The PDK used here is IHP SG13G2 with a modified .lib file: the timing, capacitance and power values were changed, while the .lef, .gds and wire RC files are unchanged. All results below are for the modified .lib, and differ from what the original PDK gives.

`config.mk`:
```
export PLATFORM = ihp-sg13g2
export DESIGN_NAME = seg_scan_ctrl
export DESIGN_NICKNAME = d
export VERILOG_FILES = /design/src/rtl/seg_pkg.sv /design/src/rtl/seg_hex7.sv /design/src/rtl/seg_scan_ctrl.sv
export SDC_FILE = /design/constraint.sdc
export NUM_CORES = 1
export LEC_CHECK = 0
export BUFFER_PORTS_ARGS = -buffer_cell sg13g2_buf_1
export CAP_MARGIN = 10
export CELL_PAD_IN_SITES_DETAIL_PLACEMENT = 1
export CELL_PAD_IN_SITES_GLOBAL_PLACEMENT = 1
export CORE_MARGIN = 20
export CORE_UTILIZATION = 50
export CTS_BUF_LIST = sg13g2_buf_8
export CTS_CLUSTER_DIAMETER = 80
export DETAILED_ROUTE_END_ITERATION = 8
export LIB_FILES = /design/modified/sg13g2_stdcell_typ_1p20V_25C.lib
export PLACE_DENSITY_LB_ADDON = 0.1
export SLEW_MARGIN = 20
export SYNTH_ARGS = -nofsm -noshare
export SYNTH_HDL_FRONTEND = slang
export SYNTH_SLANG_ARGS = --single-unit
```
`constraint.sdc`:
```
create_clock -name clk -period 4.85 [get_ports clk]
set_clock_uncertainty 0.05 [all_clocks]
set_input_delay 0.7275 -clock clk [delete_from_list [all_inputs] [get_ports clk]]
set_output_delay 0.7275 -clock clk [all_outputs]
set_load 0.005 [all_outputs]
```
`src/rtl/seg_pkg.sv`:
```
// seg_pkg: shared constants and types for the seven-segment scan controller.
//   NUM_DIGITS   - digits on the display (one hex nibble each)
//   SEG_BLANK    - active-low pattern with every segment dark
//   HEX_0..HEX_F - active-low {g,f,e,d,c,b,a} glyphs for the hex digits
//   load_state_t - states of the load/commit handshake
package seg_pkg;

    localparam int unsigned NUM_DIGITS = 8;

    localparam logic [6:0] SEG_BLANK = 7'h7F;

    localparam logic [6:0] HEX_0 = 7'h40;
    localparam logic [6:0] HEX_1 = 7'h79;
    localparam logic [6:0] HEX_2 = 7'h24;
    localparam logic [6:0] HEX_3 = 7'h30;
    localparam logic [6:0] HEX_4 = 7'h19;
    localparam logic [6:0] HEX_5 = 7'h12;
    localparam logic [6:0] HEX_6 = 7'h02;
    localparam logic [6:0] HEX_7 = 7'h78;
    localparam logic [6:0] HEX_8 = 7'h00;
    localparam logic [6:0] HEX_9 = 7'h10;
    localparam logic [6:0] HEX_A = 7'h08;
    localparam logic [6:0] HEX_B = 7'h03;
    localparam logic [6:0] HEX_C = 7'h46;
    localparam logic [6:0] HEX_D = 7'h21;
    localparam logic [6:0] HEX_E = 7'h06;
    localparam logic [6:0] HEX_F = 7'h0E;

    typedef enum logic {
        ST_EMPTY   = 1'b0,
        ST_PENDING = 1'b1
    } load_state_t;

endpackage

```
`src/rtl/seg_hex7.sv`:
```
// seg_hex7: combinational hex nibble to seven-segment glyph decoder.
//   nibble - 4-bit value to display
//   seg_n  - active-low segments {g,f,e,d,c,b,a}
module seg_hex7
    import seg_pkg::*;
(
    input  logic [3:0] nibble,
    output logic [6:0] seg_n
);

    always_comb begin
        seg_n = SEG_BLANK;
        case (nibble)
            4'h0: seg_n = HEX_0;
            4'h1: seg_n = HEX_1;
            4'h2: seg_n = HEX_2;
            4'h3: seg_n = HEX_3;
            4'h4: seg_n = HEX_4;
            4'h5: seg_n = HEX_5;
            4'h6: seg_n = HEX_6;
            4'h7: seg_n = HEX_7;
            4'h8: seg_n = HEX_8;
            4'h9: seg_n = HEX_9;
            4'hA: seg_n = HEX_A;
            4'hB: seg_n = HEX_B;
            4'hC: seg_n = HEX_C;
            4'hD: seg_n = HEX_D;
            4'hE: seg_n = HEX_E;
            4'hF: seg_n = HEX_F;
            default: seg_n = SEG_BLANK;
        endcase
    end

endmodule

```
`src/rtl/seg_scan_ctrl.sv`:
```
// seg_scan_ctrl: time-multiplexed scan controller for an 8-digit
// common-anode seven-segment display.
//   clk, rst_n  - clock, asynchronous active-low reset
//   load        - single-cycle request to display data_in/dp_in
//   data_in     - 32-bit hex value, nibble k shown on digit k
//   dp_in       - decimal points, 1 = lit
//   lz_en       - leading-zero blanking enable (level)
//   Q           - current digit index, feeds the digit-enable decoder
//   seg_n, dp_n - active-low segments / decimal point for digit Q
//   load_ack    - one-cycle pulse after new data has been committed
//   frame_start - one-cycle pulse in the first cycle with Q == 0
module seg_scan_ctrl
    import seg_pkg::*;
#(
    parameter int unsigned SCAN_DIV = 100000,
    parameter int unsigned GUARD    = 16
) (
    input  logic        clk,
    input  logic        rst_n,
    input  logic        load,
    input  logic [31:0] data_in,
    input  logic [7:0]  dp_in,
    input  logic        lz_en,
    output logic [2:0]  Q,
    output logic [6:0]  seg_n,
    output logic        dp_n,
    output logic        load_ack,
    output logic        frame_start
);

    localparam int unsigned CNT_W = (SCAN_DIV > 1) ? $clog2(SCAN_DIV) : 1;
    localparam logic [CNT_W-1:0] CNT_MAX = CNT_W'(SCAN_DIV - 1);
    localparam logic [CNT_W-1:0] GUARD_C = CNT_W'(GUARD);

    logic [CNT_W-1:0] count;
    logic [CNT_W-1:0] count_nxt;
    logic [2:0]       q_nxt;
    logic             tick;
    logic             boundary;

    load_state_t      state;
    load_state_t      state_nxt;
    logic [31:0]      pend_data;
    logic [31:0]      pend_data_nxt;
    logic [7:0]       pend_dp;
    logic [7:0]       pend_dp_nxt;
    logic [31:0]      act_data;
    logic [31:0]      act_data_nxt;
    logic [7:0]       act_dp;
    logic [7:0]       act_dp_nxt;
    logic             commit;

    logic [7:0]       lz_blank;
    logic             seen_nz;
    logic [3:0]       nibble;
    logic [6:0]       hex_pat;
    logic             in_guard;
    logic [6:0]       seg_nxt;
    logic             dp_nxt;

    // Prescaler and digit index.
    always_comb begin
        tick      = (count == CNT_MAX);
        boundary  = tick && (Q == 3'd7);
        count_nxt = tick ? '0 : count + 1'b1;
        q_nxt     = tick ? Q + 3'd1 : Q;
    end

    // Load FSM. A load coinciding with a frame boundary bypasses the
    // pending register and goes straight to active, so it is never
    // delayed by a frame and supersedes anything already pending.
    always_comb begin
        state_nxt     = state;
        pend_data_nxt = pend_data;
        pend_dp_nxt   = pend_dp;
        act_data_nxt  = act_data;
        act_dp_nxt    = act_dp;
        commit        = 1'b0;
        if (boundary && load) begin
            act_data_nxt = data_in;
            act_dp_nxt   = dp_in;
            commit       = 1'b1;
            state_nxt    = ST_EMPTY;
        end else begin
            unique case (state)
                ST_EMPTY: begin
                    if (load) begin
                        pend_data_nxt = data_in;
                        pend_dp_nxt   = dp_in;
                        state_nxt     = ST_PENDING;
                    end
                end
                ST_PENDING: begin
                    if (boundary) begin
                        act_data_nxt = pend_data;
                        act_dp_nxt   = pend_dp;
                        commit       = 1'b1;
                        state_nxt    = ST_EMPTY;
                    end else if (load) begin
                        pend_data_nxt = data_in;
                        pend_dp_nxt   = dp_in;
                    end
                end
                default: state_nxt = ST_EMPTY;
            endcase
        end
    end

    // Leading-zero mask on the data that will be shown next cycle.
    // Digit k is blankable when nibbles 7..k are all zero; digit 0 never is.
    always_comb begin
        lz_blank = '0;
        seen_nz  = 1'b0;
        for (int unsigned k = NUM_DIGITS - 1; k >= 1; k--) begin
            seen_nz     = seen_nz | (act_data_nxt[4*k +: 4] != 4'h0);
            lz_blank[k] = ~seen_nz;
        end
    end

    assign nibble = act_data_nxt[{q_nxt, 2'b00} +: 4];

    seg_hex7 u_hex (
        .nibble (nibble),
        .seg_n  (hex_pat)
    );

    // Outputs are computed from next-state values so the registered
    // segment lines always match the registered Q.
    always_comb begin
        in_guard = (GUARD != 0) && (count_nxt < GUARD_C);
        seg_nxt  = SEG_BLANK;
        dp_nxt   = 1'b1;
        if (!in_guard) begin
            seg_nxt = (lz_en && lz_blank[q_nxt]) ? SEG_BLANK : hex_pat;
            dp_nxt  = ~act_dp_nxt[q_nxt];
        end
    end

    always_ff @(posedge clk or negedge rst_n) begin
        if (!rst_n) begin
            count       <= '0;
            Q           <= '0;
            state       <= ST_EMPTY;
            pend_data   <= '0;
            pend_dp     <= '0;
            act_data    <= '0;
            act_dp      <= '0;
            seg_n       <= SEG_BLANK;
            dp_n        <= 1'b1;
            load_ack    <= 1'b0;
            frame_start <= 1'b0;
        end else begin
            count       <= count_nxt;
            Q           <= q_nxt;
            state       <= state_nxt;
            pend_data   <= pend_data_nxt;
            pend_dp     <= pend_dp_nxt;
            act_data    <= act_data_nxt;
            act_dp      <= act_dp_nxt;
            seg_n       <= seg_nxt;
            dp_n        <= dp_nxt;
            load_ack    <= commit;
            frame_start <= boundary;
        end
    end

endmodule
```
`ihp-sg13g2_excerpts/config.mk`:
```
# Excerpt of ihp-sg13g2/config.mk
# The design's config.mk overrides what is set with ?=.
export DONT_USE_CELLS += \
sg13g2_lgcp_1 \
sg13g2_sighold \
sg13g2_slgcp_1 \
sg13g2_dfrbp_2
export CORE_MARGIN ?= 17.5
export PLACE_DENSITY ?= 0.65
export MIN_ROUTING_LAYER    ?= Metal2
export MAX_ROUTING_LAYER    ?= Metal5
```
`ihp-sg13g2_excerpts/tech.lef`:
```
# Excerpt of ihp-sg13g2/lef/sg13g2_tech.lef
LAYER Metal1
  TYPE ROUTING ;
  DIRECTION HORIZONTAL ;
  PITCH 0.42 ;
  WIDTH 0.16 ;
END Metal1
LAYER Metal2
  TYPE ROUTING ;
  DIRECTION VERTICAL ;
  PITCH 0.48 ;
  WIDTH 0.20 ;
END Metal2
LAYER Metal3
  TYPE ROUTING ;
  DIRECTION HORIZONTAL ;
  PITCH 0.42 ;
  WIDTH 0.20 ;
END Metal3
LAYER Metal4
  TYPE ROUTING ;
  DIRECTION VERTICAL ;
  PITCH 0.48 ;
  WIDTH 0.20 ;
END Metal4
LAYER Metal5
  TYPE ROUTING ;
  DIRECTION HORIZONTAL ;
  PITCH 0.42 ;
  WIDTH 0.20 ;
END Metal5
# Excerpt of ihp-sg13g2/lef/sg13g2_stdcell.lef
SITE CoreSite
  CLASS CORE ;
  SIZE 0.48 BY 3.78 ;
END CoreSite
```
`ihp-sg13g2_excerpts/setRC.tcl`:
```
# Excerpt of ihp-sg13g2/setRC.tcl
# Resistance in kohm and capacitance in pF, per um of wire. Final timing uses extracted values instead.
set_layer_rc -layer Metal2 -resistance 2.53519E-03 -capacitance 1.69121E-04
set_layer_rc -layer Metal3 -resistance 1.54329E-03 -capacitance 1.82832E-04
set_layer_rc -layer Metal4 -resistance 6.31424E-04 -capacitance 1.66454E-04
set_layer_rc -layer Metal5 -resistance 6.84051E-04 -capacitance 8.57431E-05
set_wire_rc -signal -resistance 2.07259E-03 -capacitance 1.73072E-04
set_wire_rc -clock -resistance 2.48603E-03 -capacitance 1.44812E-04
```
`ihp-sg13g2_excerpts/modified/cells.lib`:
```
/* modified .lib (not the original values) */
/* An excerpt, not the whole library; the values are the modified ones that the flow read. It holds,
   for a selection of cell families, the type with the most instances after synthesis of run 1. Some
   cells of the worst setup path after synthesis of run 1 are included. Some of that path's arcs
   have their delay table, with only the index points near the path's slews and loads. Where several
   tables fit an arc's edges, the slowest sets its delay; tables that set no delay on this path are
   left out. The other tables are samples, cut to their first index points. Everything else is left
   out. */
/* /design/modified/sg13g2_stdcell_typ_1p20V_25C.lib (modified) */
library (sg13g2_stdcell_typ_1p20V_25C) {
  delay_model : table_lookup;
  capacitive_load_unit (1,pf);
  leakage_power_unit : "1pW";
  time_unit : "1ns";
  voltage_unit : "1V";
  nom_voltage : 1.2;
  power_lut_template (POWER_7x7ds1) {
    variable_1 : input_transition_time;
    variable_2 : total_output_net_capacitance;
  }
  lu_table_template (TIMING_DELAY_7x7ds1) {
    variable_1 : input_net_transition;
    variable_2 : total_output_net_capacitance;
  }
  power_lut_template (passive_POWER_7x1ds1) {
    variable_1 : input_transition_time;
  }
  cell (sg13g2_a21oi_1) {
    area : 9.072;
    cell_leakage_power : 131.649;
    pin (Y) {
      direction : "output";
      function : "!((A1*A2)+B1)";
      timing () {
        related_pin : "A1";
        timing_sense : negative_unate;
        timing_type : combinational;
        cell_rise (TIMING_DELAY_7x7ds1) {
          index_1 ("0.0186, 0.0966");
          index_2 ("0.001, 0.0234");
          values ( \
            "0.0548849, 0.209083", \
            "0.0849979, 0.24706" \
          );
        }
      }
    }
    pin (A1) {
      direction : "input";
      capacitance : 0.0037674;
    }
    pin (A2) {
      direction : "input";
      capacitance : 0.00381186;
    }
    pin (B1) {
      direction : "input";
      capacitance : 0.00359786;
    }
  }
  cell (sg13g2_and2_1) {
    area : 9.072;
    cell_leakage_power : 123.849;
    pin (X) {
      direction : "output";
      function : "(A*B)";
      timing () {
        related_pin : "B";
        timing_sense : positive_unate;
        timing_type : combinational;
        cell_rise (TIMING_DELAY_7x7ds1) {
          index_1 ("0.0186, 0.0966, 0.174, 0.3294");
          index_2 ("0.001, 0.0234");
          values ( \
            "0.0814941, 0.160663", \
            "0.117049, 0.197126", \
            "0.141289, 0.222743", \
            "0.176254, 0.260611" \
          );
        }
      }
    }
    pin (A) {
      direction : "input";
      capacitance : 0.00239001;
    }
    pin (B) {
      direction : "input";
      capacitance : 0.00238395;
    }
  }
  cell (sg13g2_buf_1) {
    area : 7.2576;
    cell_leakage_power : 178.714;
    pin (X) {
      direction : "output";
      function : "A";
      timing () {
        related_pin : "A";
        timing_sense : positive_unate;
        timing_type : combinational;
        cell_rise (TIMING_DELAY_7x7ds1) {
          index_1 ("0.0186, 0.0966, 0.174");
          index_2 ("0.001, 0.0234");
          values ( \
            "0.0800184, 0.185657", \
            "0.133589, 0.240257", \
            "0.167099, 0.274954" \
          );
        }
      }
    }
    pin (A) {
      direction : "input";
      capacitance : 0.00264817;
    }
  }
  cell (sg13g2_dfrbpq_1) {
    area : 48.9888;
    cell_leakage_power : 801.51;
    pin (Q) {
      direction : "output";
      function : "IQ";
      timing () {
        related_pin : "CLK";
        timing_sense : non_unate;
        timing_type : rising_edge;
        cell_fall (TIMING_DELAY_7x7ds1) {
          index_1 ("0.0186, 0.0966");
          index_2 ("0.0234, 0.039");
          values ( \
            "0.280218, 0.3266", \
            "0.330783, 0.377348" \
          );
        }
      }
    }
    pin (CLK) {
      direction : "input";
      capacitance : 0.0026312;
      internal_power () {
        rise_power (passive_POWER_7x1ds1) {
          index_1 ("0.0186, 0.0966, 0.174");
          values ( \
            "0.00673855, 0.0065029, 0.00651901" \
          );
        }
      }
    }
    pin (D) {
      direction : "input";
      capacitance : 0.00134864;
    }
    pin (RESET_B) {
      direction : "input";
      capacitance : 0.00483233;
    }
    ff (IQ,IQN) {
      clear : "RESET_B'";
      clocked_on : "CLK";
      next_state : "D";
    }
  }
  cell (sg13g2_inv_1) {
    area : 5.4432;
    cell_leakage_power : 104.585;
    pin (Y) {
      direction : "output";
      function : "!(A)";
      timing () {
        related_pin : "A";
        timing_sense : negative_unate;
        timing_type : combinational;
        cell_rise (TIMING_DELAY_7x7ds1) {
          index_1 ("0.0186, 0.0966");
          index_2 ("0.001, 0.0234");
          values ( \
            "0.0238551, 0.0984804", \
            "0.0462067, 0.14776" \
          );
        }
      }
    }
    pin (A) {
      direction : "input";
      capacitance : 0.00381371;
    }
  }
  cell (sg13g2_mux2_1) {
    area : 18.144;
    cell_leakage_power : 436.02;
    pin (X) {
      direction : "output";
      function : "(!S*A0)+(S*A1)";
      timing () {
        related_pin : "S";
        timing_sense : negative_unate;
        timing_type : combinational;
        when : "(A0 * !A1)";
        cell_fall (TIMING_DELAY_7x7ds1) {
          index_1 ("0.0186, 0.0966, 0.174");
          index_2 ("0.001, 0.0234");
          values ( \
            "0.224543, 0.331588", \
            "0.278627, 0.385555", \
            "0.313091, 0.419828" \
          );
        }
      }
      internal_power () {
        related_pin : "S";
        rise_power (POWER_7x7ds1) {
          index_1 ("0.0186, 0.0966, 0.174");
          index_2 ("0.001, 0.0234, 0.039");
          values ( \
            "0.00553683, 0.005769, 0.00578577", \
            "0.00548111, 0.00570151, 0.00573713", \
            "0.00546208, 0.00563929, 0.00567686" \
          );
        }
      }
    }
    pin (A0) {
      direction : "input";
      capacitance : 0.00316983;
    }
    pin (A1) {
      direction : "input";
      capacitance : 0.00328846;
    }
    pin (S) {
      direction : "input";
      capacitance : 0.00575735;
    }
  }
  cell (sg13g2_nand2_1) {
    area : 7.2576;
    cell_leakage_power : 88.5577;
    pin (Y) {
      direction : "output";
      function : "!(A*B)";
    }
    pin (A) {
      direction : "input";
      capacitance : 0.00354969;
    }
    pin (B) {
      direction : "input";
      capacitance : 0.00366309;
    }
  }
  cell (sg13g2_nand4_1) {
    area : 10.8864;
    pin (Y) {
      direction : "output";
      function : "!(A*B*C*D)";
      timing () {
        related_pin : "B";
        timing_sense : negative_unate;
        timing_type : combinational;
        cell_fall (TIMING_DELAY_7x7ds1) {
          index_1 ("0.0186, 0.0966, 0.174, 0.3294");
          index_2 ("0.001, 0.0234, 0.039");
          values ( \
            "0.089029, 0.311497, 0.464415", \
            "0.121381, 0.351531, 0.505199", \
            "0.14442, 0.389494, 0.544291", \
            "0.17771, 0.458535, 0.619794" \
          );
        }
      }
    }
    pin (A) {
      direction : "input";
      capacitance : 0.00353137;
    }
    pin (B) {
      direction : "input";
      capacitance : 0.00370272;
    }
    pin (C) {
      direction : "input";
      capacitance : 0.00372576;
    }
    pin (D) {
      direction : "input";
      capacitance : 0.00368919;
    }
  }
  cell (sg13g2_nor2_1) {
    area : 7.2576;
    cell_leakage_power : 80.4358;
    pin (Y) {
      direction : "output";
      function : "!(A+B)";
    }
    pin (A) {
      direction : "input";
      capacitance : 0.00316231;
    }
    pin (B) {
      direction : "input";
      capacitance : 0.00303582;
    }
  }
  cell (sg13g2_nor3_1) {
    area : 9.072;
    pin (Y) {
      direction : "output";
      function : "!(A+B+C)";
      timing () {
        related_pin : "A";
        timing_sense : negative_unate;
        timing_type : combinational;
        cell_fall (TIMING_DELAY_7x7ds1) {
          index_1 ("0.174, 0.3294, 0.6408");
          index_2 ("0.001, 0.0234");
          values ( \
            "0.112348, 0.234588", \
            "0.149122, 0.314203", \
            "0.198493, 0.430559" \
          );
        }
      }
    }
    pin (A) {
      direction : "input";
      capacitance : 0.00313142;
    }
    pin (B) {
      direction : "input";
      capacitance : 0.00314315;
    }
    pin (C) {
      direction : "input";
      capacitance : 0.00301471;
    }
  }
  cell (sg13g2_o21ai_1) {
    area : 9.072;
    cell_leakage_power : 143.103;
    pin (Y) {
      direction : "output";
      function : "!((A1+A2)*B1)";
      timing () {
        related_pin : "A1";
        timing_sense : negative_unate;
        timing_type : combinational;
        cell_rise (TIMING_DELAY_7x7ds1) {
          index_1 ("0.0966, 0.174");
          index_2 ("0.001, 0.0234, 0.039");
          values ( \
            "0.17258, 0.463418, 0.658246", \
            "0.20613, 0.513615, 0.709156" \
          );
        }
      }
      internal_power () {
        related_pin : "B1";
        rise_power (POWER_7x7ds1) {
          index_1 ("0.0186, 0.0966");
          index_2 ("0.001, 0.0234");
          values ( \
            "0.00177792, 0.00231708", \
            "0.00161691, 0.00206929" \
          );
        }
      }
    }
    pin (A1) {
      direction : "input";
      capacitance : 0.00428187;
    }
    pin (A2) {
      direction : "input";
      capacitance : 0.00424256;
    }
    pin (B1) {
      direction : "input";
      capacitance : 0.00407623;
    }
  }
  cell (sg13g2_or2_1) {
    area : 9.072;
    cell_leakage_power : 122.938;
    pin (X) {
      direction : "output";
      function : "(A+B)";
    }
    pin (A) {
      direction : "input";
      capacitance : 0.00323406;
    }
    pin (B) {
      direction : "input";
      capacitance : 0.00300923;
    }
  }
  cell (sg13g2_or4_1) {
    area : 14.5152;
    pin (X) {
      direction : "output";
      function : "(A+B+C+D)";
      timing () {
        related_pin : "A";
        timing_sense : positive_unate;
        timing_type : combinational;
        cell_fall (TIMING_DELAY_7x7ds1) {
          index_1 ("0.0966, 0.174, 0.3294");
          index_2 ("0.001, 0.0234, 0.039");
          values ( \
            "0.335766, 0.47314, 0.539156", \
            "0.36561, 0.503974, 0.569434", \
            "0.41013, 0.551896, 0.618496" \
          );
        }
      }
    }
    pin (A) {
      direction : "input";
      capacitance : 0.00339008;
    }
    pin (B) {
      direction : "input";
      capacitance : 0.00327127;
    }
    pin (C) {
      direction : "input";
      capacitance : 0.00322835;
    }
    pin (D) {
      direction : "input";
      capacitance : 0.0031208;
    }
  }
  cell (sg13g2_xnor2_1) {
    area : 14.5152;
    cell_leakage_power : 225.93;
    pin (Y) {
      direction : "output";
      function : "!(A^B)";
      timing () {
        related_pin : "A";
        timing_sense : non_unate;
        timing_type : combinational;
        cell_rise (TIMING_DELAY_7x7ds1) {
          index_1 ("0.0186, 0.0966");
          index_2 ("0.001, 0.0234, 0.039");
          values ( \
            "0.070171, 0.240475, 0.356488", \
            "0.1057, 0.281972, 0.398454" \
          );
        }
      }
    }
    pin (A) {
      direction : "input";
      capacitance : 0.00640884;
    }
    pin (B) {
      direction : "input";
      capacitance : 0.00580067;
    }
  }
}
```
(results with the modified .lib)
## Word level (Yosys, flattened, before mapping)

Memory sizes are Yosys's and may differ from the RTL's.
Cells that the tools add are included.
W data, S select, Z words.

| cells by class | value |
|---|---|
| multiply operators | 0 |
| order comparisons | 2 |
| divide/modulo/power cells | 0 |
| bitwise operators | 16 |
| $add $sub $neg | 2 |
| reductions and logical operators | 11 |
| shift-type cells | 1 |
| multiplexer cells | 28 |
| equality and inequality tests | 3 |

Operators by type and width:

| cell | count |
|---|---|
| $mux W32 | 5 |
| $pmux W32 S2 | 1 |
| $mux W8 | 5 |
| $shiftx A32 B6 Y4 | 1 |
| $reduce_bool A4 Y1 | 7 |
| $add A17 B1 Y17 const B | 1 |
| $eq A17 B17 Y1 const B | 1 |
| $lt A17 B5 Y1 const B | 1 |
| $mux W17 | 1 |
| $pmux W8 S2 | 1 |
| $mux W7 | 2 |
| $not A1 Y1 | 10 |
| $mux W1 | 9 |
| $bmux W1 S3 | 2 |
| $or A1 B1 Y1 | 6 |
| $lt A3 B4 Y1 const B | 1 |
| $add A3 B1 Y3 const B | 1 |
| $eq A3 B3 Y1 const B | 1 |
| $logic_and A1 B1 Y1 | 3 |
| $mux W3 | 1 |
| $ne A2 B2 Y1 const B | 1 |
| $pmux W1 S2 | 1 |
| $reduce_and A2 Y1 | 1 |

| word-level totals | value |
|---|---|
| RAM bits | 0 |
| latch bits | 0 |
| memories | 1 |
| word-level logic and storage cells | 75 |
| memory bits (read-only) | 112 |
| input port bits | 44 |
| register bits | 111 |

Memory list:

| name | depth | bits a word | read ports | clocked after memory_dff | wr ports | RTL line | RTL |
|---|---|---|---|---|---|---|---|
| (no name shown) | 16 | 7 | 1 | 0 | 0 | seg_hex7.sv:13 | `case (nibble)` |

## Depth between registers and ports, before layout

Gate-level depths: netlist of run 1.

| depth | value |
|---|---|
| depth after elaboration | 18 |
| depth in mapped cells | 15 |

## Hierarchy

A second synthesis of run 1 with hierarchy kept.

| unflattened totals | value |
|---|---|
| cells, all modules | 639 |
| area, all modules | 11,093.4 µm² |

By module, submodules not included:

| module | area each (µm²) | sequential area each (µm²) | cells each | times used |
|---|---|---|---|---|
| seg_scan_ctrl | 10,766.9 | 5,437.8 | 605 | 1 |
| seg_hex7 | 326.4 | 0.0 | 34 | 1 |

## Least setup slack after synthesis of run 1

Ideal clock, no wire load.

| timing path | value |
|---|---|
| path type | flip-flop to flip-flop |
| from | register count[11] |
| to | register seg_n[0] |
| data arrival time | 3.295 ns |
| stages on the path, launching flop included | 14 |
| setup time | 0.208 ns |
| buffers on the path | 3 |
| setup slack | 1.297 ns |
| required time | 4.592 ns |
| period minus slack after synthesis | 3.553 ns |
| cells stage by stage | dfrbpq_1 or4_1 nor4_2 and2_1 buf_1 and2_1 buf_1 buf_2 mux2_1 mux2_1 nor4_2 nand4_1 o21ai_1 nor3_1 |

| between the ends | value |
|---|---|
| word-level cells in the longest chain between the ends | 18 |
| elaborated cells on any way between the ends | 37 |
| those cells by class | add/sub: 1; order compare: 1; eq/ne: 1; shift: 1; mux: 9; bitwise: 13; reduce/logical: 10; memory: 1 |

Ends and longest elaborated chain:

| element | RTL line | RTL |
|---|---|---|
| start, declared | seg_scan_ctrl.sv:35 | `logic [CNT_W-1:0] count;` |
| start signal, assigned | seg_scan_ctrl.sv:153 | `count <= count_nxt;` |
| $eq A17 B17 Y1 (*) | seg_scan_ctrl.sv:63 | `tick = (count == CNT_MAX);` |
| $logic_and A1 B1 Y1 (*) | seg_scan_ctrl.sv:64 | `boundary = tick && (Q == 3'd7);` |
| $mux W32 | seg_scan_ctrl.sv:94 | `if (boundary) begin` |
| $mux W32 | seg_scan_ctrl.sv:85 | `unique case (state)` |
| $mux W32 (*) | seg_scan_ctrl.sv:79 | `if (boundary && load) begin` |
| via act_data_nxt[30] | seg_scan_ctrl.sv:48 | `logic [31:0] act_data_nxt;` |
| $reduce_bool A4 Y1 | seg_scan_ctrl.sv:115 | `seen_nz = seen_nz \| (act_data_nxt[4*k +: 4] != 4'h0);` |
| $or A1 B1 Y1 (6 in a row) | seg_scan_ctrl.sv:115 |  |
| $not A1 Y1 | seg_scan_ctrl.sv:116 | `lz_blank[k] = ~seen_nz;` |
| $bmux W1 S3 | seg_scan_ctrl.sv:134 | `seg_nxt = (lz_en && lz_blank[q_nxt]) ? SEG_BLANK : hex_pat;` |
| $mux W1 (not written as such) | seg_scan_ctrl.sv:134 |  |
| $logic_and A1 B1 Y1 | seg_scan_ctrl.sv:134 |  |
| $mux W7 (*) | seg_scan_ctrl.sv:134 |  |
| $mux W7 (*) | seg_scan_ctrl.sv:133 | `if (!in_guard) begin` |
| end signal, assigned | seg_scan_ctrl.sv:160 | `seg_n <= seg_nxt;` |
| end, declared | seg_scan_ctrl.sv:25 | `output logic [6:0] seg_n,` |

The timed path passes the listed nets; every way through them passes the cells marked *. The select of a mux whose other input is x is not followed.
A chain may end at the register's enable or synchronous reset.

## Worst setup path after layout of run 1

| timing path | value |
|---|---|
| from | register count[0] |
| to | register seg_n[0] |

| between the ends | value |
|---|---|
| elaborated cells on any way between the ends | 37 |
| those cells by class | add/sub: 1; order compare: 1; eq/ne: 1; shift: 1; mux: 9; bitwise: 13; reduce/logical: 10; memory: 1 |

RTL lines:

| element | RTL line |
|---|---|
| $eq A17 B17 Y1 (*) | seg_scan_ctrl.sv:63 |
| $logic_and A1 B1 Y1 (*) | seg_scan_ctrl.sv:64 |
| $mux W32 | seg_scan_ctrl.sv:94 |
| $mux W32 | seg_scan_ctrl.sv:85 |
| $mux W32 (*) | seg_scan_ctrl.sv:79 |
| via act_data_nxt[12] | seg_scan_ctrl.sv:48 |
| branches (longest 8 deep; another with $mem_v2 Z16 W7) | n/a |
| $mux W7 (*) | seg_scan_ctrl.sv:134 |
| $mux W7 (*) | seg_scan_ctrl.sv:133 |

Mark *: on every way through the listed nets, which the timed path passes. The select of a mux whose other input is x is not followed.

## Cells and area after synthesis of run 1, for the excerpt's cell types

Instances and area:

| library cell | count | area (µm²) |
|---|---|---|
| dfrbpq_1 | 111 | 5,437.8 |
| mux2_1 | 55 | 997.9 |
| o21ai_1 | 53 | 480.8 |
| nand2_1 | 53 | 384.7 |
| nand4_1 | 51 | 555.2 |
| nor2_1 | 33 | 239.5 |
| inv_1 | 32 | 174.2 |
| buf_1 | 29 | 210.5 |
| a21oi_1 | 25 | 226.8 |
| and2_1 | 19 | 172.4 |
| xnor2_1 | 11 | 159.7 |
| nor3_1 | 4 | 36.3 |
| or2_1 | 3 | 27.2 |
| or4_1 | 2 | 29.0 |
| types not in the excerpt (17) | 114 | 1,536.8 |
| all cells | 595 | 10,668.6 |

## Worst setup path after synthesis of run 1, arc by arc

Ideal clock, no wire load.

| start of the path | value |
|---|---|
| path type | flip-flop to flip-flop |
| launch clock arrival | 0.0000 ns |

Arcs:

| library cell | arc | edges | input slew (ns) | fanout | load (pF) | cell delay (ns) |
|---|---|---|---|---|---|---|
| dfrbpq_1 | CLK->Q | rise->fall | 0.0000 | 6 | 0.0251 | 0.2733 |
| or4_1 | A->X | fall->fall | 0.1124 | 2 | 0.0091 | 0.3916 |
| nor4_2 | B->Y | fall->rise | 0.0973 | 4 | 0.0105 | 0.2742 |
| and2_1 | B->X | rise->rise | 0.2264 | 1 | 0.0027 | 0.1593 |
| buf_1 | A->X | rise->rise | 0.0353 | 4 | 0.0138 | 0.1522 |
| and2_1 | B->X | rise->rise | 0.1065 | 1 | 0.0027 | 0.1262 |
| buf_1 | A->X | rise->rise | 0.0329 | 3 | 0.0147 | 0.1547 |
| buf_2 | A->X | rise->rise | 0.1120 | 10 | 0.0426 | 0.2628 |
| mux2_1 | S->X | rise->fall | 0.1559 | 1 | 0.0032 | 0.3157 |
| mux2_1 | A1->X | fall->fall | 0.0589 | 2 | 0.0072 | 0.2176 |
| nor4_2 | C->Y | fall->rise | 0.0775 | 1 | 0.0038 | 0.1833 |
| nand4_1 | B->Y | rise->fall | 0.1448 | 1 | 0.0042 | 0.1696 |
| o21ai_1 | A1->Y | fall->rise | 0.1217 | 6 | 0.0208 | 0.4459 |
| nor3_1 | A->Y | rise->fall | 0.4347 | 1 | 0.0014 | 0.1688 |

| end of the path | value |
|---|---|
| data arrival time | 3.2952 ns |
| required time | 4.5919 ns |
| setup slack | 1.2967 ns |

(results with the modified .lib)
==> impl_metrics.yaml, run 1 <==
power:
  p_sw_share_pct: 20.09
  p_int_mw: 1.044
  power_frac_clock_pct: 38.4
  vdd_drop_max_uv: 4661
  power_mw: 1.307
  powerDensity_mw_per_mm2: 112.2
  p_leak_nw: 641.1
  p_sw_mw: 0.2626
  p_comb_share_pct: 4.2
  seqPwrFrac_pct: 57.5
route:
  drtIter0Drc: 230
  drt-pass1-iter-count: 4
  vias: 4816
  via_per_inst: 6.900
  routed_wl_um: 22370
  ant_nets: 0
  drc_errors: 0
  wire_per_inst_um: 32.05
global_route:
  grt_max_degree: 17
  grt_antenna_before_repair: 0
  grt_pass1_vias: 5002
  grt-busiest-layer: "Metal2"
  grt_pass1_wl_um: 34700
  grt-ovfl-total: 0
  metal2_usage_pct: 22.82
  track_usage_pct: 8.741
  grt_use_metal4_pct: 0.2357
  use_metal3_pct: 13.04
timing:
  min_period_over_period_pct: 92.39
  drv_fanout: 1
  maxSlewHeadroom_pct: 75.69
  worst_slew_pin_slew_ns: 0.6096
  final_hold_viol_count: 0
  setup_viol: 0
  slew_violations: 0
  max_freq_mhz: 223.2
  min_period_ns: 4.481
  rsz0062_at_grt: "no"
  fin_tns_setup_ns: 0
logic_synthesis:
  synth_nets: 639
  syn-cell-area_sq_mm: 0.01067
  yosysTopAreaCell: "dfrbpq_1"
  synth_cell_types: 31
  syn_area_per_cell_sq_um: 17.93
  synth-seq-cells: 111
  syn_inst: 595
  synth-seq-area-share_pct: 50.97
  yosysWarnings: 1
  synth_ff_type: "dfrbpq_1"
  yosysTopAreaCellShare_pct: 50.97
  synth_area_leaders: "dfrbpq_1 (51%), mux2_1 (9.4%), nand4_1 (5.2%)"
final_layout:
  multi_input_area_sq_mm: 0.004589
  diodes: 0
  area_delta_synth_final_pct: 9.218
  drive_above_1_share_pct: 4.585
  layout_commonest_cell: "buf_1"
  mostFrequentLayoutCells: "buf_1 (129), dfrbpq_1 (111), mux2_1 (55), nand2_1 (53), o21ai_1 (53)"
  fillers: 1305
  ff_latch_area_sq_mm: 0.005438
  fin_nets: 743
  fin_cells: 698
outcome:
  status: "finished with violations"
  failed_checks: "max-fanout violations"
place:
  gp_congestion: 0.4947
  dp_hpwl_um: 17860
  placedCellCount: 672
  io_buffers: 56
clock_network:
  cts_max_path_buffers: 2
  h-tree-depth: 4
  cts_tree: "built"
  cts_buffers: 17
  cts_setup_buffers: 0
  clk_pin_slew_worst_paths_ns: 0.06
  root_buffer: "buf_8"
  clock_sinks: 111
  cts-resized-gates: 0
  postCtsHoldBufs: 0
  insertion_delay_ns: 0.42
floorplan:
  pin_count: 57
  coreArea_sq_mm: 0.02034
  start_util_pct: 52.45
  die_y_um: 186.1
  die_w_um: 186.1
  fp.dieArea_sq_mm: 0.03462
  num_rows: 37
  nWellTaps: 0
critical_path:
  cp_max_fo: 8
  cp.required_ns: 5.01
  cp-start-kind: "flop"
  worstPathArrival_ns: 4.64
  crit_type: "reg -> reg"
  critPathCaptureType: "flop"
hold_path:
  min_path_type: "reg -> reg"
run:
  drv_cap: 0
## area by class of cell
class | count | area share [%]
timing repair buffer | 135 | 8.969
multi-input combinational | 402 | 39.38
clock inverter | 1 | 0.04671
inverter | 32 | 1.495
sequential | 111 | 46.67
clock buffer | 17 | 3.441
## per-stage QoR
step	hold slack [ns]	cell area [sq um]	worst slack, ns	utilization (%)
6_report	0.3538	11650	0.3690	57.28
5_1_grt	0.3891	11650	0.01524	57.28
4_1_cts	0.3668	11560	0.2730	56.84
3_5_place_dp	0.3417	11150	0.3450	54.84
3_3_place_gp	0.3253	11150	0.3962	54.84
2_1_floorplan	0.3058	10670	1.297	-
## critical path: stages (launching register included)
cell and delay, ns:
dfrbpq_1 0.34, and4_1 0.33, and4_1 0.28, buf_1 0.33, buf_1 0.40, buf_1 0.42, nand4_1 0.26, nand4_1 0.20
mux2_1 0.22, o21ai_1 0.13, nand4_1 0.25, buf_1 0.36, nand2_1 0.24, o21ai_1 0.33, nor3_1 0.11
## Yosys cell counts, types with 5 or more instances
library cell,n
and2_1,19
mux4_1,6
xnor2_1,11
nor2_1,33
nand2b_1,7
nor4_2,5
a221oi_1,5
nand3_1,26
xor2_1,9
buf_1,29
dfrbpq_1,111
nand4_1,51
nor4_1,7
o21ai_1,53
a21o_1,5
buf_2,16
mux2_1,55
and4_1,11
nand2_1,53
a21oi_1,25
inv_1,32
## cell families (layout without fill, tap and decap cells)
logic type	count (synthesis)	in the layout	share of synthesized area, %
xor gates and xnor gates	20	20	2.721
muxes	61	61	11.50
and+or+nand+nor	232	232	20.78
buffers and inverters	82	185	6.020
DFF	111	111	50.97
AOI/OAI and AO/OA	89	89	8.010
## state kept, by name (all words and copies together) (netlist names)
signal and count:
seg_n 7, act_data 32, pend_dp 8, pend_data 32, frame_start 1, dp_n 1
state 1, load_ack 1, count 17, act_dp 8, Q 3
## routing by layer
layer,part of all wire (%),up-vias,wire length (um)
Metal4,2.9,5,638
Metal1,-,2405,-
Metal3,43,101,9570
Metal5,0.072,-,16
Metal2,54,2305,12140
## power groups by stage
stage,Sequential [mW],Clock (mW),Combinational [mW]
after CTS,0.751,0.510,0.0552
after global placement,0.763,0,0.0529
after global routing,0.753,0.540,0.0608
after floorplan,0.758,0,0.0213
final,0.751,0.502,0.0544
after detailed placement,0.763,0,0.0550
## worst paths after layout
path | from | endpoint | slack [ns] | cells past startpoint
min in group asynchronous | rst_n | count[10] | 0.91 | 1
max in group asynchronous | rst_n | pend_data[17] | 2.55 | 4
setup / recovery | count[0] | seg_n[0] | 0.37 | 14
hold reg to reg | count[3] | count[3] | 0.35 | 1
setup reg to reg | count[0] | seg_n[0] | 0.37 | 14
hold / removal | count[3] | count[3] | 0.35 | 1
Note: power is estimated with default switching activity, not from simulation.
==> run 2: changes to the inputs <==
CORE_UTILIZATION = 45   (was 50)
MAX_ROUTING_LAYER = Metal4   (was unset)
clock period = 4.1 ns   (was 4.85 ns; I/O delays follow)
(results with the modified .lib)
==> run 2 against run 1 <==
Net effect:
- the run still ends with max-fanout violations unresolved
- sequential share of layout area decreased by 0.37 points
- critical path depth fell by 1
- worst setup slack lost 0.10 ns
- largest power group unchanged
- total power up 19%
- fmax rose by 17%
- register-to-register slack worse by 0.10 ns
- routed wire length is 0.93% higher
- critical path type unchanged
- largest cell class unchanged
- non-clock buffer count grew 4
==> impl_metrics.yaml, run 2 (synthesis gave the netlist of run 1 again) <==
outcome:
  status: "finished with violations"
  failed_checks: "max-fanout violations"
floorplan:
  pin_count: 57
  coreArea_sq_mm: 0.02322
  fp.dieArea_sq_mm: 0.03763
  start_util_pct: 45.94
  nWellTaps: 0
  die_w_um: 194.0
  num_rows: 40
  die_y_um: 194.0
critical_path:
  worstPathArrival_ns: 4.02
  critPathCaptureType: "flop"
  crit_type: "reg -> reg"
  cp.required_ns: 4.29
  cp_max_fo: 8
  cp_common_cell: "nand4_1"
  path_cells: "and4_1 > nand4_1 > buf_4 > buf_1 > o21ai_1 > nand4_1 > mux4_1 > o21ai_1 > nand4_1 > buf_4 > buf_1 > and2_1 > a221oi_1"
  critPathTopFamily: "simple AND/OR/NAND/NOR gates"
  worst-path-buf-inv: 4
  critPathMaxStageDelay_ns: 0.50
  cp-start-kind: "flop"
  worst_path_max_delay_cell: "mux4_1"
power:
  seqPwrFrac_pct: 57.3
  p_comb_share_pct: 4.2
  power_frac_clock_pct: 38.6
  p_sw_mw: 0.3147
  p_sw_share_pct: 20.30
  powerDensity_mw_per_mm2: 132.0
  p_int_mw: 1.235
  vdd_drop_max_uv: 3990
  power_mw: 1.550
  p_leak_nw: 830.5
route:
  routed_wl_um: 22580
  vias: 4680
  drtIter0Drc: 231
  wire_per_inst_um: 32.16
  via_per_inst: 6.667
  ant_nets: 0
  drt-pass1-iter-count: 4
  drc_errors: 0
clock_network:
  cts_max_path_buffers: 2
  root_buffer: "buf_8"
  clock_sinks: 111
  postCtsHoldBufs: 0
  clk_pin_slew_worst_paths_ns: 0.07
  cts_buffers: 17
  cts_tree: "built"
  h-tree-depth: 4
  insertion_delay_ns: 0.44
final_layout:
  top_regs: "act_data: 32 flops, pend_data: 32 flops, count: 17 flops"
  fin_cells: 702
  drive_above_1_share_pct: 7.550
  fillers: 1528
  area_delta_synth_final_pct: 10.12
  post-route-util_pct: 50.59
  layout_commonest_cell: "buf_1"
  mostFrequentLayoutCells: "buf_1 (118), dfrbpq_1 (110), mux2_1 (55), nand2_1 (53), o21ai_1 (53)"
  fin_nets: 747
  diodes: 0
global_route:
  grt_pass1_vias: 5117
  grt_max_degree: 17
  grt_pass1_wl_um: 35190
  track_usage_pct: 11.59
  grt_antenna_before_repair: 0
  grt-ovfl-total: 0
timing:
  final_hold_viol_count: 0
  worst_slew_pin_slew_ns: 0.5572
  min_period_ns: 3.834
  rsz0062_at_grt: "no"
  setup_viol: 0
  drv_fanout: 1
  slew_violations: 0
  fin_ws_ns: 0.2659
  maxSlewHeadroom_pct: 77.78
  max_freq_mhz: 260.8
  fin_tns_setup_ns: 0
  min_period_over_period_pct: 93.52
place:
  dp_hpwl_um: 18160
  gp_congestion: 0.6209
  placedCellCount: 677
  pre_cts_ws_ns: -0.1680
  io_buffers: 56
hold_path:
  min_path_type: "reg -> reg"
run:
  drv_cap: 0
[run 2: cell count changes in the layout (fill, tap and decap cells not counted)]
cell	change
buf_2	+12
dfrbpq_2	+1
nor2_1	-2
dfrbpq_1	-1
nor4_1	-1
and4_1	-2
nor2_2	+2
nor4_2	+1
buf_1	-11
and4_2	+2
buf_4	+3
[run 2: path summary, 6_finish.rpt]
check / from / endpoint / slack, ns / cells past startpoint
max in group asynchronous: rst_n / count[11] / 2.15 / 4
worst min register to register: count[3] / count[3] / 0.35 / 1
worst max-delay path: count[0] / seg_n[5] / 0.27 / 13
min in group asynchronous: rst_n / pend_dp[3] / 0.94 / 2
worst min-delay path: count[3] / count[3] / 0.35 / 1
worst max register to register: count[0] / seg_n[5] / 0.27 / 13
[run 2: power by group through the flow]
stage | Clock (mW) | Combinational [mW] | Sequential [mW]
2_1_floorplan | 0 | 0.0252 | 0.897
3_3_place_gp | 0 | 0.0627 | 0.902
3_5_place_dp | 0 | 0.0653 | 0.903
4_1_cts | 0.613 | 0.0657 | 0.888
5_1_grt | 0.655 | 0.0723 | 0.890
6_report | 0.598 | 0.0645 | 0.888
[run 2: metal layers]
metal / global-route usage (%) / wire (um) / share of wire (%)
Metal2: 20.51 / 11760 / 52
Metal3: 13.56 / 10230 / 45
Metal4: 0.1321 / 591 / 2.6
Metal5: - / 0 / 0
[run 2: timing repair]
item | CTS | global route
resized for setup | 0 | 17
setup buffers | 0 | 7
setup endpoints to repair | 0 | 7
[run 2: cell type report]
cell class,instances,area (sq um),share of cell area (%)
timing repair buffer,139,1118,9.514
inverter,32,174.2,1.483
clock buffer,17,401.0,3.413
sequential,111,5440,46.30
clock inverter,1,5.443,0.04633
multi-input combinational,402,4610,39.24
[run 2: worst reg2reg max path, stage by stage, from the launching register on]
cell and delay [ns]:
dfrbpq_1 0.34, and4_1 0.30, nand4_1 0.19, buf_4 0.22, buf_1 0.27, o21ai_1 0.27, nand4_1 0.35, mux4_1 0.50
o21ai_1 0.13, nand4_1 0.22, buf_4 0.24, buf_1 0.22, and2_1 0.14, a221oi_1 0.17
[run 2: metrics by stage]
stage / instance area [sq um] / hold slack, ns
detailed placement: 11210 / 0.3298
global placement: 11210 / 0.3310
global route: 11750 / 0.3742
finish: 11750 / 0.3510
floorplan: 10670 / 0.3058
CTS: 11620 / 0.3560
